File: src/rtl/ms_bcd_converter.sv
// Iterative double-dabble binary-to-BCD converter with saturation at 10^DIGITS-1.
// Latency is BIN_W cycles from the accepted start to done; a start is accepted only in IDLE and is otherwise dropped.
module ms_bcd_converter #(
    parameter int BIN_W  = 14,
    parameter int DIGITS = 4
) (
    input  logic                  clk,
    input  logic                  reset,
    input  logic [BIN_W-1:0]      value,
    input  logic                  start,
    output logic                  busy,
    output logic                  done,
    output logic [4*DIGITS-1:0]   bcd,
    output logic                  overflow
);

    localparam int SCR_W = 4 * DIGITS;
    localparam int CNT_W = $clog2(BIN_W + 1);

    function automatic longint unsigned pow10(input int n);
        longint unsigned p;
        p = 64'd1;
        for (int i = 0; i < n; i++) begin
            p = p * 64'd10;
        end
        return p;
    endfunction

    localparam longint unsigned LIMIT     = pow10(DIGITS) - 64'd1;
    localparam logic [BIN_W-1:0] LIMIT_BIN = BIN_W'(LIMIT);
    localparam logic [CNT_W-1:0] LAST_IT   = CNT_W'(BIN_W - 1);

    typedef enum logic {
        IDLE,
        SHIFT
    } state_t;

    state_t             state, state_nxt;
    logic [BIN_W-1:0]   bin_q, bin_nxt;
    logic [SCR_W-1:0]   scr_q, scr_nxt;
    logic [CNT_W-1:0]   cnt_q, cnt_nxt;
    logic               pend_q, pend_nxt;
    logic [SCR_W-1:0]   bcd_q, bcd_nxt;
    logic               ovf_q, ovf_nxt;
    logic               done_q, done_nxt;
    logic               sat;
    logic [SCR_W-1:0]   adj;

    // Digits are corrected independently; no carry ever crosses a nibble.
    function automatic logic [SCR_W-1:0] add3(input logic [SCR_W-1:0] s);
        logic [SCR_W-1:0] r;
        logic [3:0]       d;
        r = s;
        for (int i = 0; i < DIGITS; i++) begin
            d = s[4*i +: 4];
            if (d >= 4'd5) begin
                r[4*i +: 4] = d + 4'd3;
            end
        end
        return r;
    endfunction

    assign sat = (64'(value) > LIMIT);
    assign adj = add3(scr_q);

    always_ff @(posedge clk or posedge reset) begin
        if (reset) begin
            state  <= IDLE;
            bin_q  <= '0;
            scr_q  <= '0;
            cnt_q  <= '0;
            pend_q <= 1'b0;
            bcd_q  <= '0;
            ovf_q  <= 1'b0;
            done_q <= 1'b0;
        end else begin
            state  <= state_nxt;
            bin_q  <= bin_nxt;
            scr_q  <= scr_nxt;
            cnt_q  <= cnt_nxt;
            pend_q <= pend_nxt;
            bcd_q  <= bcd_nxt;
            ovf_q  <= ovf_nxt;
            done_q <= done_nxt;
        end
    end

    always_comb begin
        state_nxt = state;
        bin_nxt   = bin_q;
        scr_nxt   = scr_q;
        cnt_nxt   = cnt_q;
        pend_nxt  = pend_q;
        bcd_nxt   = bcd_q;
        ovf_nxt   = ovf_q;
        done_nxt  = 1'b0;
        case (state)
            IDLE: begin
                if (start) begin
                    bin_nxt   = sat ? LIMIT_BIN : value;
                    pend_nxt  = sat;
                    scr_nxt   = '0;
                    cnt_nxt   = '0;
                    state_nxt = SHIFT;
                end
            end
            SHIFT: begin
                {scr_nxt, bin_nxt} = {adj[SCR_W-2:0], bin_q, 1'b0};
                cnt_nxt = cnt_q + 1'b1;
                // Final iteration publishes the post-shift scratch directly.
                if (cnt_q == LAST_IT) begin
                    bcd_nxt   = {adj[SCR_W-2:0], bin_q[BIN_W-1]};
                    ovf_nxt   = pend_q;
                    done_nxt  = 1'b1;
                    state_nxt = IDLE;
                end
            end
            default: state_nxt = IDLE;
        endcase
    end

    assign busy     = (state == SHIFT);
    assign done     = done_q;
    assign bcd      = bcd_q;
    assign overflow = ovf_q;

endmodule

File: config.mk
export PLATFORM = asap7
export DESIGN_NAME = ms_bcd_converter
export DESIGN_NICKNAME = d
export VERILOG_FILES = /design/src/rtl/ms_bcd_converter.sv
export SDC_FILE = /design/constraint.sdc
export NUM_CORES = 1
export LEC_CHECK = 0
export ABC_CLOCK_PERIOD_IN_PS = 316
export BUFFER_PORTS_ARGS = -buffer_cell BUFx4_ASAP7_75t_R
export CORE_UTILIZATION = 53
export CORNER = WC
export CTS_CLUSTER_DIAMETER = 15
export DETAILED_ROUTE_END_ITERATION = 16
export PLACE_DENSITY_LB_ADDON = 0.1
export SLEW_MARGIN = 40
export SYNTH_ARGS = -nofsm -noshare
export SYNTH_HDL_FRONTEND = slang
export SYNTH_SLANG_ARGS = --single-unit
File: constraint.sdc
# times in ps, capacitances in fF
create_clock -name clk -period 316 [get_ports clk]
set_input_delay 31.6 -clock clk [delete_from_list [all_inputs] [get_ports clk]]
set_output_delay 31.6 -clock clk [all_outputs]
set_load 5 [all_outputs]
# --- Word-level counts from Yosys, hierarchy flattened ---
# Cells that the tools add are included.
word_totals:
  word_cells: 39
  in_bits: 17
  output_inout_bits: 19
  regBits: 54
classes:
  mux: 16
  n_bitwise: 1
  add_sub_neg: 5
  order_cmp: 5
  reduce_logical: 2
  eq_ne: 2
op_table:
  columns: ["operator", "count"]
  rows:
  - ["$pmux W16 S2", 1]
  - ["$mux W14", 2]
  - ["$pmux W14 S2", 1]
  - ["$ge A4 B3 Y1 const B", 4]
  - ["$mux W16", 1]
  - ["$mux W4", 4]
  - ["$gt A14 B14 Y1 const B", 1]
  - ["$add A4 B2 Y4 const B", 3]
  - ["$pmux W4 S2", 1]
  - ["$add A4 B1 Y4 const B", 1]
  - ["$eq A4 B4 Y1 const B", 1]
  - ["$mux W1", 4]
  - ["$reduce_and A2 Y1", 2]
  - ["$add A3 B2 Y3 const B", 1]
  - ["$mux W3", 1]
  - ["$ne A2 B2 Y1 const B", 1]
  - ["$pmux W1 S2", 1]
  - ["$not A1 Y1", 1]

# --- Longest topological paths before layout ---
# Gate-level depths: netlist of the first run.
logic_depth:
  word_depth: 4
  ltp_mapped: 6
  depth_no_buf: 5

# --- Worst setup path before layout of the first run ---
# No wires, ideal clock.
synth_path:
  kind: "reg2reg"
  start: "reg state, in the netlist busy"
  end: "reg bcd_q[10], in the netlist bcd[10]"
  t_required_ps: 281.9
  setup_slack_ps: -33.3
  setup_ps: 34.1
  path_buffers: 3
  stages_incl_launch_ff: 7
  arrival_ps: 315.3
  synth_period_minus_slack_ps: 349.3
  cell_sequence: "DFFASRHQNx1 -> BUFx3 -> OR5x1 -> BUFx6f -> BUFx6f -> NAND2x1 -> OA21x2"
synth_via:
  elab_chain_len: 1
synth_rtl:
  columns: ["element", "line", "source"]
  rows:
  - ["from (decl)", "38", "state_t state, state_nxt;"]
  - ["from (signal assigned)", "77", "state <= state_nxt;"]
  - ["$reduce_and A2 Y1 (no line)", null, null]
  - ["to (signal assigned)", "82", "bcd_q <= bcd_nxt;"]
  - ["to (decl)", "43", "logic [SCR_W-1:0] bcd_q, bcd_nxt;"]
# No other way between the ends.
# A chain may end at the register's enable or synchronous reset.

# --- Final worst setup path of the first run ---
layout_path:
  start: "reg state, in the netlist busy"
  end: "reg bcd_q[14], in the netlist bcd[14]"
# Same word-level chain as after synthesis.

==> flow_results.org, run 1 <==
** Outcome
- The flow ran to the end, but the final reports show violations.
- The checks that failed: setup timing.

** Yosys
- Proportion of synthesized flip-flops having asynchronous set or reset :: 100.0%
- Cell types with the highest counts after synthesis :: DFFASRHQNx1_ASAP7_75t_R, INVx1_ASAP7_75t_R, NAND2x1_ASAP7_75t_R
- Cells taking the most area after synthesis :: DFFASRHQNx1_ASAP7_75t_R, NAND2x1_ASAP7_75t_R, AO21x1_ASAP7_75t_R
- Flip-flop and latch count after synthesis :: 54
- The largest total area in the synthesized netlist belongs to DFFASRHQNx1_ASAP7_75t_R.
- The mapped netlist covers 41.23 sq um.
- Sequential area share after synthesis :: 49.65%
- For this run, the number of Yosys warnings is 1.
- The synthesized netlist contains 26 unique library cells.
- Most instantiated flip-flop cell in the synthesis netlist :: DFFASRHQNx1_ASAP7_75t_R
- The average instance in the mapped netlist occupies 0.1442 sq um.
- Post-synthesis cell count :: 286
- Most frequent cell after synthesis :: DFFASRHQNx1_ASAP7_75t_R
- In this run the biggest area consumer among cell types represents 49.65% of the synthesized area.

** Clocking
- Number of buffers created by CTS :: 5
- Clock root buffer :: BUFx2_ASAP7_75t_R
- Counting along the longest clock path gives a buffer depth of 2.
- After clock tree synthesis, the clock-pin slew on the worst setup and hold paths is 70 ps.
- Clock network latency to the later pin of the worst-skew pair :: 87 ps
- Number of sinks driven by the clock tree :: 54
- H-Tree Depth :: 2
- CTS tree :: built

** Floorplan
- Initial Util :: 54.55%
- Area enclosed by the die boundary :: 117.1 sq um
- In this run the vertical extent of the chip is 10.82 um.
- Rows :: 32
- Die width :: 10.82 um
- In this run the count of I/O pins placed on the die edge is 36.
- Area of the core :: 75.58 sq um

** Worst setup path
- Required time of the critical path :: 376 ps
- Of all nets on the critical path, the largest fanout is 10.
- Setup crit start kind :: flip-flop
- Start of the worst register-to-register path :: busy
- Critical path class :: flip-flop to flip-flop
- Crit path launch :: busy
- The worst setup path is captured at a flip-flop.
- Arr. time, crit path :: 409 ps

** Pwr
- Final Power :: 0.8966 mW
- Dividing total power by cell area gives a power density of 16110 nW/um^2.
- Worst vdd rail ir drop :: 4.258 mV
- In this run the static leakage power is 624.6 nW.

** Routing
- The detail route stage leaves a number of antenna-violating nets equal to 0.
- The detailed router put a total of 258 um of wire on M2.
- Number of search-and-repair iterations in the first detailed-routing pass :: 4
- Via count :: 3033
- After detailed routing, the average wire length per cell comes to 1.499 um.
- The final layout contains routed wiring with a total length of 748 um.
- Wire segments on M3 add up to 400 um in the final route.
- Summed over all nets, wire length on M4 after detailed routing comes to 66 um.
- First DRT Iteration DRCs :: 72
- Final routed DRC violation total :: 0
- Using the TritonRoute via totals, the vias-per-cell ratio works out to 6.078.

** Timing
- At the pin with the least slew margin, the transition time is 107.6 ps.
- Remaining max-slew budget at the tightest pin :: 66.37%
- Worst hold slack :: 6.719 ps
- Final worst-path cycle share :: 110.5%
- Number of hold violations in the final report :: 0
- Counting I/O delays and the setup requirement, the final critical path takes 349.2 ps.
- Timing would allow up to 2863 MHz.
- Max Transition Viols Final :: 0
- Setup violators final :: 32
- Across the routed clock network, the largest skew measured is 10.45 ps.
- Setup repair after global routing missed its margin :: true
- Post-route worst setup slack :: -33.25 ps

** Cells and area
- Area of combinational cells with multiple inputs :: 17.98 sq um
- The filler cells instantiated in the layout total 378.
- Share of the core filled with cells in the final layout :: 73.61%
- Of the cells placed in the final design, the portion with a size suffix greater than 1 is 37.93%.
- Compared with the post-synthesis result, the final layout area differs by 34.94%.
- Final net count :: 452
- 0 antenna diodes ended up in the layout.
- Area taken by flip-flops and latches :: 20.47 sq um

** GRT
- Global Route M3 Usage :: 18.12%
- For this run the aggregate overflow at the end of global routing stands at 0.
- Wire length of the first global-routing pass :: 1246 um
- Global route hottest layer :: M3
- Number of global-route vias before repair :: 2779
- Pin count of the biggest net entering global routing :: 42
- GRT M2 Usage :: 17.80%
- M4 Usage GRT :: 2.139%
- Total track usage :: 8.355%

** Job
- Maxcap violations :: 0

** Worst hold path
- The min-delay analysis places its worst path in the category input port to flip-flop.
- Startpoint of the lowest-slack hold path :: value[13]

** Placement
- Routability-driven placement finished with a final weighted congestion of 0.5767.
- Before CTS, the worst setup slack after placement is -33.32 ps.
- Buffers placed on the I/O ports in this run total 35.
- HPWL reported at the end of detailed placement :: 527 um
[power by group]
group | switching (mW) | total [mW] | internal (mW)
Clock | 0.0466 | 0.0689 | 0.0223
Sequential | 0.0566 | 0.315 | 0.259
Combinational | 0.243 | 0.512 | 0.269
[logic make-up after synthesis]
family,Yosys count,share of synthesized area (%)
buf+inv,55,7.638
flops,54,49.65
other cells,1,0.1061
simple gates,76,16.51
xor+xnor,3,1.167
compound gates,97,24.93
[cell usage in the layout, fill, tap and decap left out, drive strengths merged]
master	count
OAI22	4
NAND3	1
OA21	15
OAI21	21
OR5	2
XOR2	1
INV	38
AO32	1
BUF	113
DFFASRHQN	54
OR3	14
OR4	1
AOI21	10
AND4	1
NOR2	4
AND3	5
XNOR2	2
AND2	14
AO21	33
TIEHI	54
OA211	13
NAND2	34
[per-stage QoR]
| step | std cells | TNS (ps) | cell area, sq um |
|---|---|---|---|
| after detailed placement | 457 | -333.1 | 50.56 |
| final | 499 | -716.7 | 55.64 |
| after global routing | 499 | -1000 | 55.64 |
| after global placement | 457 | -185.1 | 50.56 |
| after floorplan | 339 | -237.2 | 43.68 |
| after CTS | 489 | -775.4 | 53.92 |
[worst paths after layout]
check                           slack [ps]         to  cells past startpoint
worst max-delay path                   -33    bcd[14]                      4
worst max register to register         -33    bcd[14]                      4
worst min register to register          74  bin_q[12]                      1
max in group asynchronous              177  scr_q[15]                      5
worst min-delay path                     7  bin_q[11]                      4
min in group asynchronous                9     bcd[7]                      4
[timing repair]
item,in CTS,in global routing
setup buffers,17,7
endpoints found under the setup margin,38,50
resized for setup,23,20
pin swaps,5,6
hold buffers,6,4
hold endpoints to repair,17,4
gates cloned,2,1
[worst max-delay path, stage by stage (launching register included)]
cell and delay (ps):
DFFASRHQNx1_ASAP7_75t_R 120, OR5x1_ASAP7_75t_R 94, BUFx4f_ASAP7_75t_R 52, NAND2x1_ASAP7_75t_R 21, OA21x2_ASAP7_75t_R 34
[cell type report]
type / count / area share [%]
flip-flops and latches: 54 / 36.79
inverters: 37 / 3.066
clock inverters: 1 / 0.1310
well taps: 64 / 3.354
tie cells: 54 / 4.245
repair buffers: 107 / 19.13
multi-input cells: 176 / 32.31
clock buffers: 6 / 0.9696
[metal layers]
layer | up-vias | part of all wire (%)
M1 | 1190 | -
M2 | 1678 | 34
M3 | 144 | 53
M4 | 21 | 8.8
M5 | 0 | 3.1
M6 | 0 | 0
M7 | - | 0
[sequential cells by signal, indices dropped and copies added (netlist names)]
| name | flops |
|---|---|
| bcd | 16 |
| scr_q | 16 |
| bin_q | 14 |
| cnt_q | 4 |
| busy | 1 |
| done | 1 |
| overflow | 1 |
| pend_q | 1 |
Note: power is estimated with default switching activity, not from simulation.
==> run 2, diff against run 1 <==
--- a/config.mk
+++ b/config.mk
@@ -12,6 +12,7 @@
 export CTS_CLUSTER_DIAMETER = 15
 export DETAILED_ROUTE_END_ITERATION = 16
 export PLACE_DENSITY_LB_ADDON = 0.1
+export RECOVER_POWER = 50
 export SLEW_MARGIN = 40
 export SYNTH_ARGS = -nofsm -noshare
 export SYNTH_HDL_FRONTEND = slang
==> flow_results.org, run 2 (synthesis gave the netlist of run 1 again) <==
** Cells and area
- After the last flow step, the layout net total stands at 452.
- Post-route cell area :: 55.55 sq um
- For this run, the number of standard cells in the final layout without fillers is 499.
- Share of the core filled with cells in the final layout :: 73.50%
- Antenna fix cells :: 0
- Most common cell after layout, fill and taps aside :: BUFx2_ASAP7_75t_R
- Compared with the post-synthesis result, the final layout area differs by 34.72%.
- Cells with a size suffix above 1 make up 37.70% of the layout.
- In the layout the commonest cells are BUFx2_ASAP7_75t_R, DFFASRHQNx1_ASAP7_75t_R, TIEHIx1_ASAP7_75t_R, INVx1_ASAP7_75t_R, BUFx4_ASAP7_75t_R.

** Routing
- Dividing the detail-routed wire length by the instance count gives 1.509 um.
- Sum of M4 wire segment lengths after detailed routing :: 68 um
- First DRT Iteration DRCs :: 60
- After detailed routing, the M3 layer carries 405 um of wire.
- WL final :: 753 um
- The count of nets left with antenna violations once routing finished came out at 0.
- Via density per instance :: 6.114
- M2 Routed Length :: 256 um
- Via count :: 3051
- Final routed DRC violation total :: 0
- The pre-antenna-repair detailed-routing pass consisted of 4 iterations.

** Timing
- Total Negative Setup Slacks :: -747.2 ps
- Remaining max-slew budget at the tightest pin :: 13.80%
- The number of hold-slack violations in the final timing report was 0.
- On the final layout, the worst hold slack is 6.849 ps.
- Actual transition at the worst max-transition pin :: 275.9 ps
- In the post-route analysis, the smallest setup slack over all paths is -34.22 ps.
- Worst Clk Skew :: 10.44 ps
- Final worst-path cycle share :: 110.8%
- Final period demand of the worst path :: 350.2 ps
- Static timing analysis puts the maximum clock frequency at 2855 MHz.
- Setup repair after global routing missed its margin :: true
- Max Transition Viols Final :: 0
- Setup violators final :: 33

** Clocking
- Number of sinks driven by the clock tree :: 54
- The clock reaches the later pin of the worst-skew pair after 87 ps.
- Largest buffer count on any clock path :: 2
- TritonCTS built the clock tree.
- Clock transition at the registers of the reported paths :: 70 ps
- Number of buffers created by CTS :: 5
- H-Tree Depth :: 2
- Clock root buffer :: BUFx2_ASAP7_75t_R

** Placement
- At the end of routability-driven placement, the weighted congestion stood at 0.5767.
- Port Buffers :: 35
- HPWL reported at the end of detailed placement :: 527 um
- Placement Setup Slack :: -33.32 ps
- In this run, placement finished with an instance count of 457.
- Summing all placed instances gives a cell area of 50.56 sq um.

** Worst setup path
- Crit path launch :: busy
- Of all nets on the critical path, the largest fanout is 10.
- Arr. time, crit path :: 410 ps
- Critical path class :: flip-flop to flip-flop
- Start of the worst register-to-register path :: busy
- Data on the critical path is required at its endpoint by 376 ps.
- Setup crit start kind :: flip-flop
- Kind of capture point of the worst setup path :: flip-flop

** Pwr
- Power spread over the standard cell area amounts to 16140 nW/um^2.
- Worst vdd rail ir drop :: 4.261 mV
- For this design the static power due to leakage is 622.4 nW.
- The design draws 0.8968 mW.

** GRT
- Total track usage :: 8.355%
- The via count of the first global-routing pass came to 2779.
- Entering global routing, the biggest net connects 42 pins.
- The first global-routing pass estimated 1246 um of wire.
- Grt ovf :: 0

** Worst hold path
- The min-delay analysis places its worst path in the category input port to flip-flop.
- Startpoint of the lowest-slack hold path :: value[13]

** Floorplan
- After floorplanning, the core was sized to cover 75.58 sq um.
- In this run the count of I/O pins placed on the die edge is 36.
- Area enclosed by the die boundary :: 117.1 sq um
- In this run the core area contains 32 standard-cell rows.
- The floorplan step set the die width to 10.82 um.
- Die height :: 10.82 um
- Initial Util :: 54.55%

** Job
- Across the run, the number of max-cap violations was 0.

** Outcome
- Status :: finished with violations
- Failing checks :: setup timing
run 2: cell count changes in the layout (fill, tap and decap cells not counted):
cell,delta
BUFx2_ASAP7_75t_R,+1
BUFx6f_ASAP7_75t_R,-1
INVx1_ASAP7_75t_R,+1
INVx2_ASAP7_75t_R,-1
run 2: what timing repair did:
item	CTS	global route
setup endpoints to repair	38	50
setup buffers	17	7
pin swaps	5	6
cloned	2	1
hold endpoints to repair	17	4
hold buffers	6	4
resized for setup	23	20
run 2: area by class of cell:
cell class,count,area [sq um]
Clock inverter,1,0.07290
Multi-Input combinational cell,176,17.98
Inverter,37,1.691
Sequential cell,54,20.47
Fill cell,378,20.03
Tie cell,54,2.362
Tap cell,64,1.866
Clock buffer,6,0.5395
Timing Repair Buffer,107,10.57
run 2: critical path, stage by stage (launching register included):
cell and delay, ps:
DFFASRHQNx1_ASAP7_75t_R 121, OR5x1_ASAP7_75t_R 94, BUFx4f_ASAP7_75t_R 52, NAND2x1_ASAP7_75t_R 21, OA21x2_ASAP7_75t_R 34
run 2: worst paths after layout:
kind / to / slack (ps) / cells past startpoint
worst max-delay path: bcd[14] / -34 / 4
worst max register to register: bcd[14] / -34 / 4
worst min-delay path: bin_q[11] / 7 / 4
worst min register to register: bin_q[12] / 74 / 1
min in group asynchronous: bcd[7] / 33 / 4
max in group asynchronous: bin_q[8] / 53 / 5
run 2: metal layers:
layer | up-vias | part of all wire (%) | GRT usage, %
M1 | 1190 | - | -
M2 | 1686 | 34 | 17.80
M3 | 154 | 54 | 18.12
M4 | 21 | 9.0 | 2.139
M5 | 0 | 3.1 | 2.481
M6 | 0 | 0 | 0
M7 | - | 0 | 0
run 2: report_power, final:
part           total, mW  internal [mW]  switching (mW)
sequential         0.316          0.259          0.0568
clock             0.0692         0.0223          0.0469
combinational      0.512          0.269           0.243
total              0.897          0.550           0.347
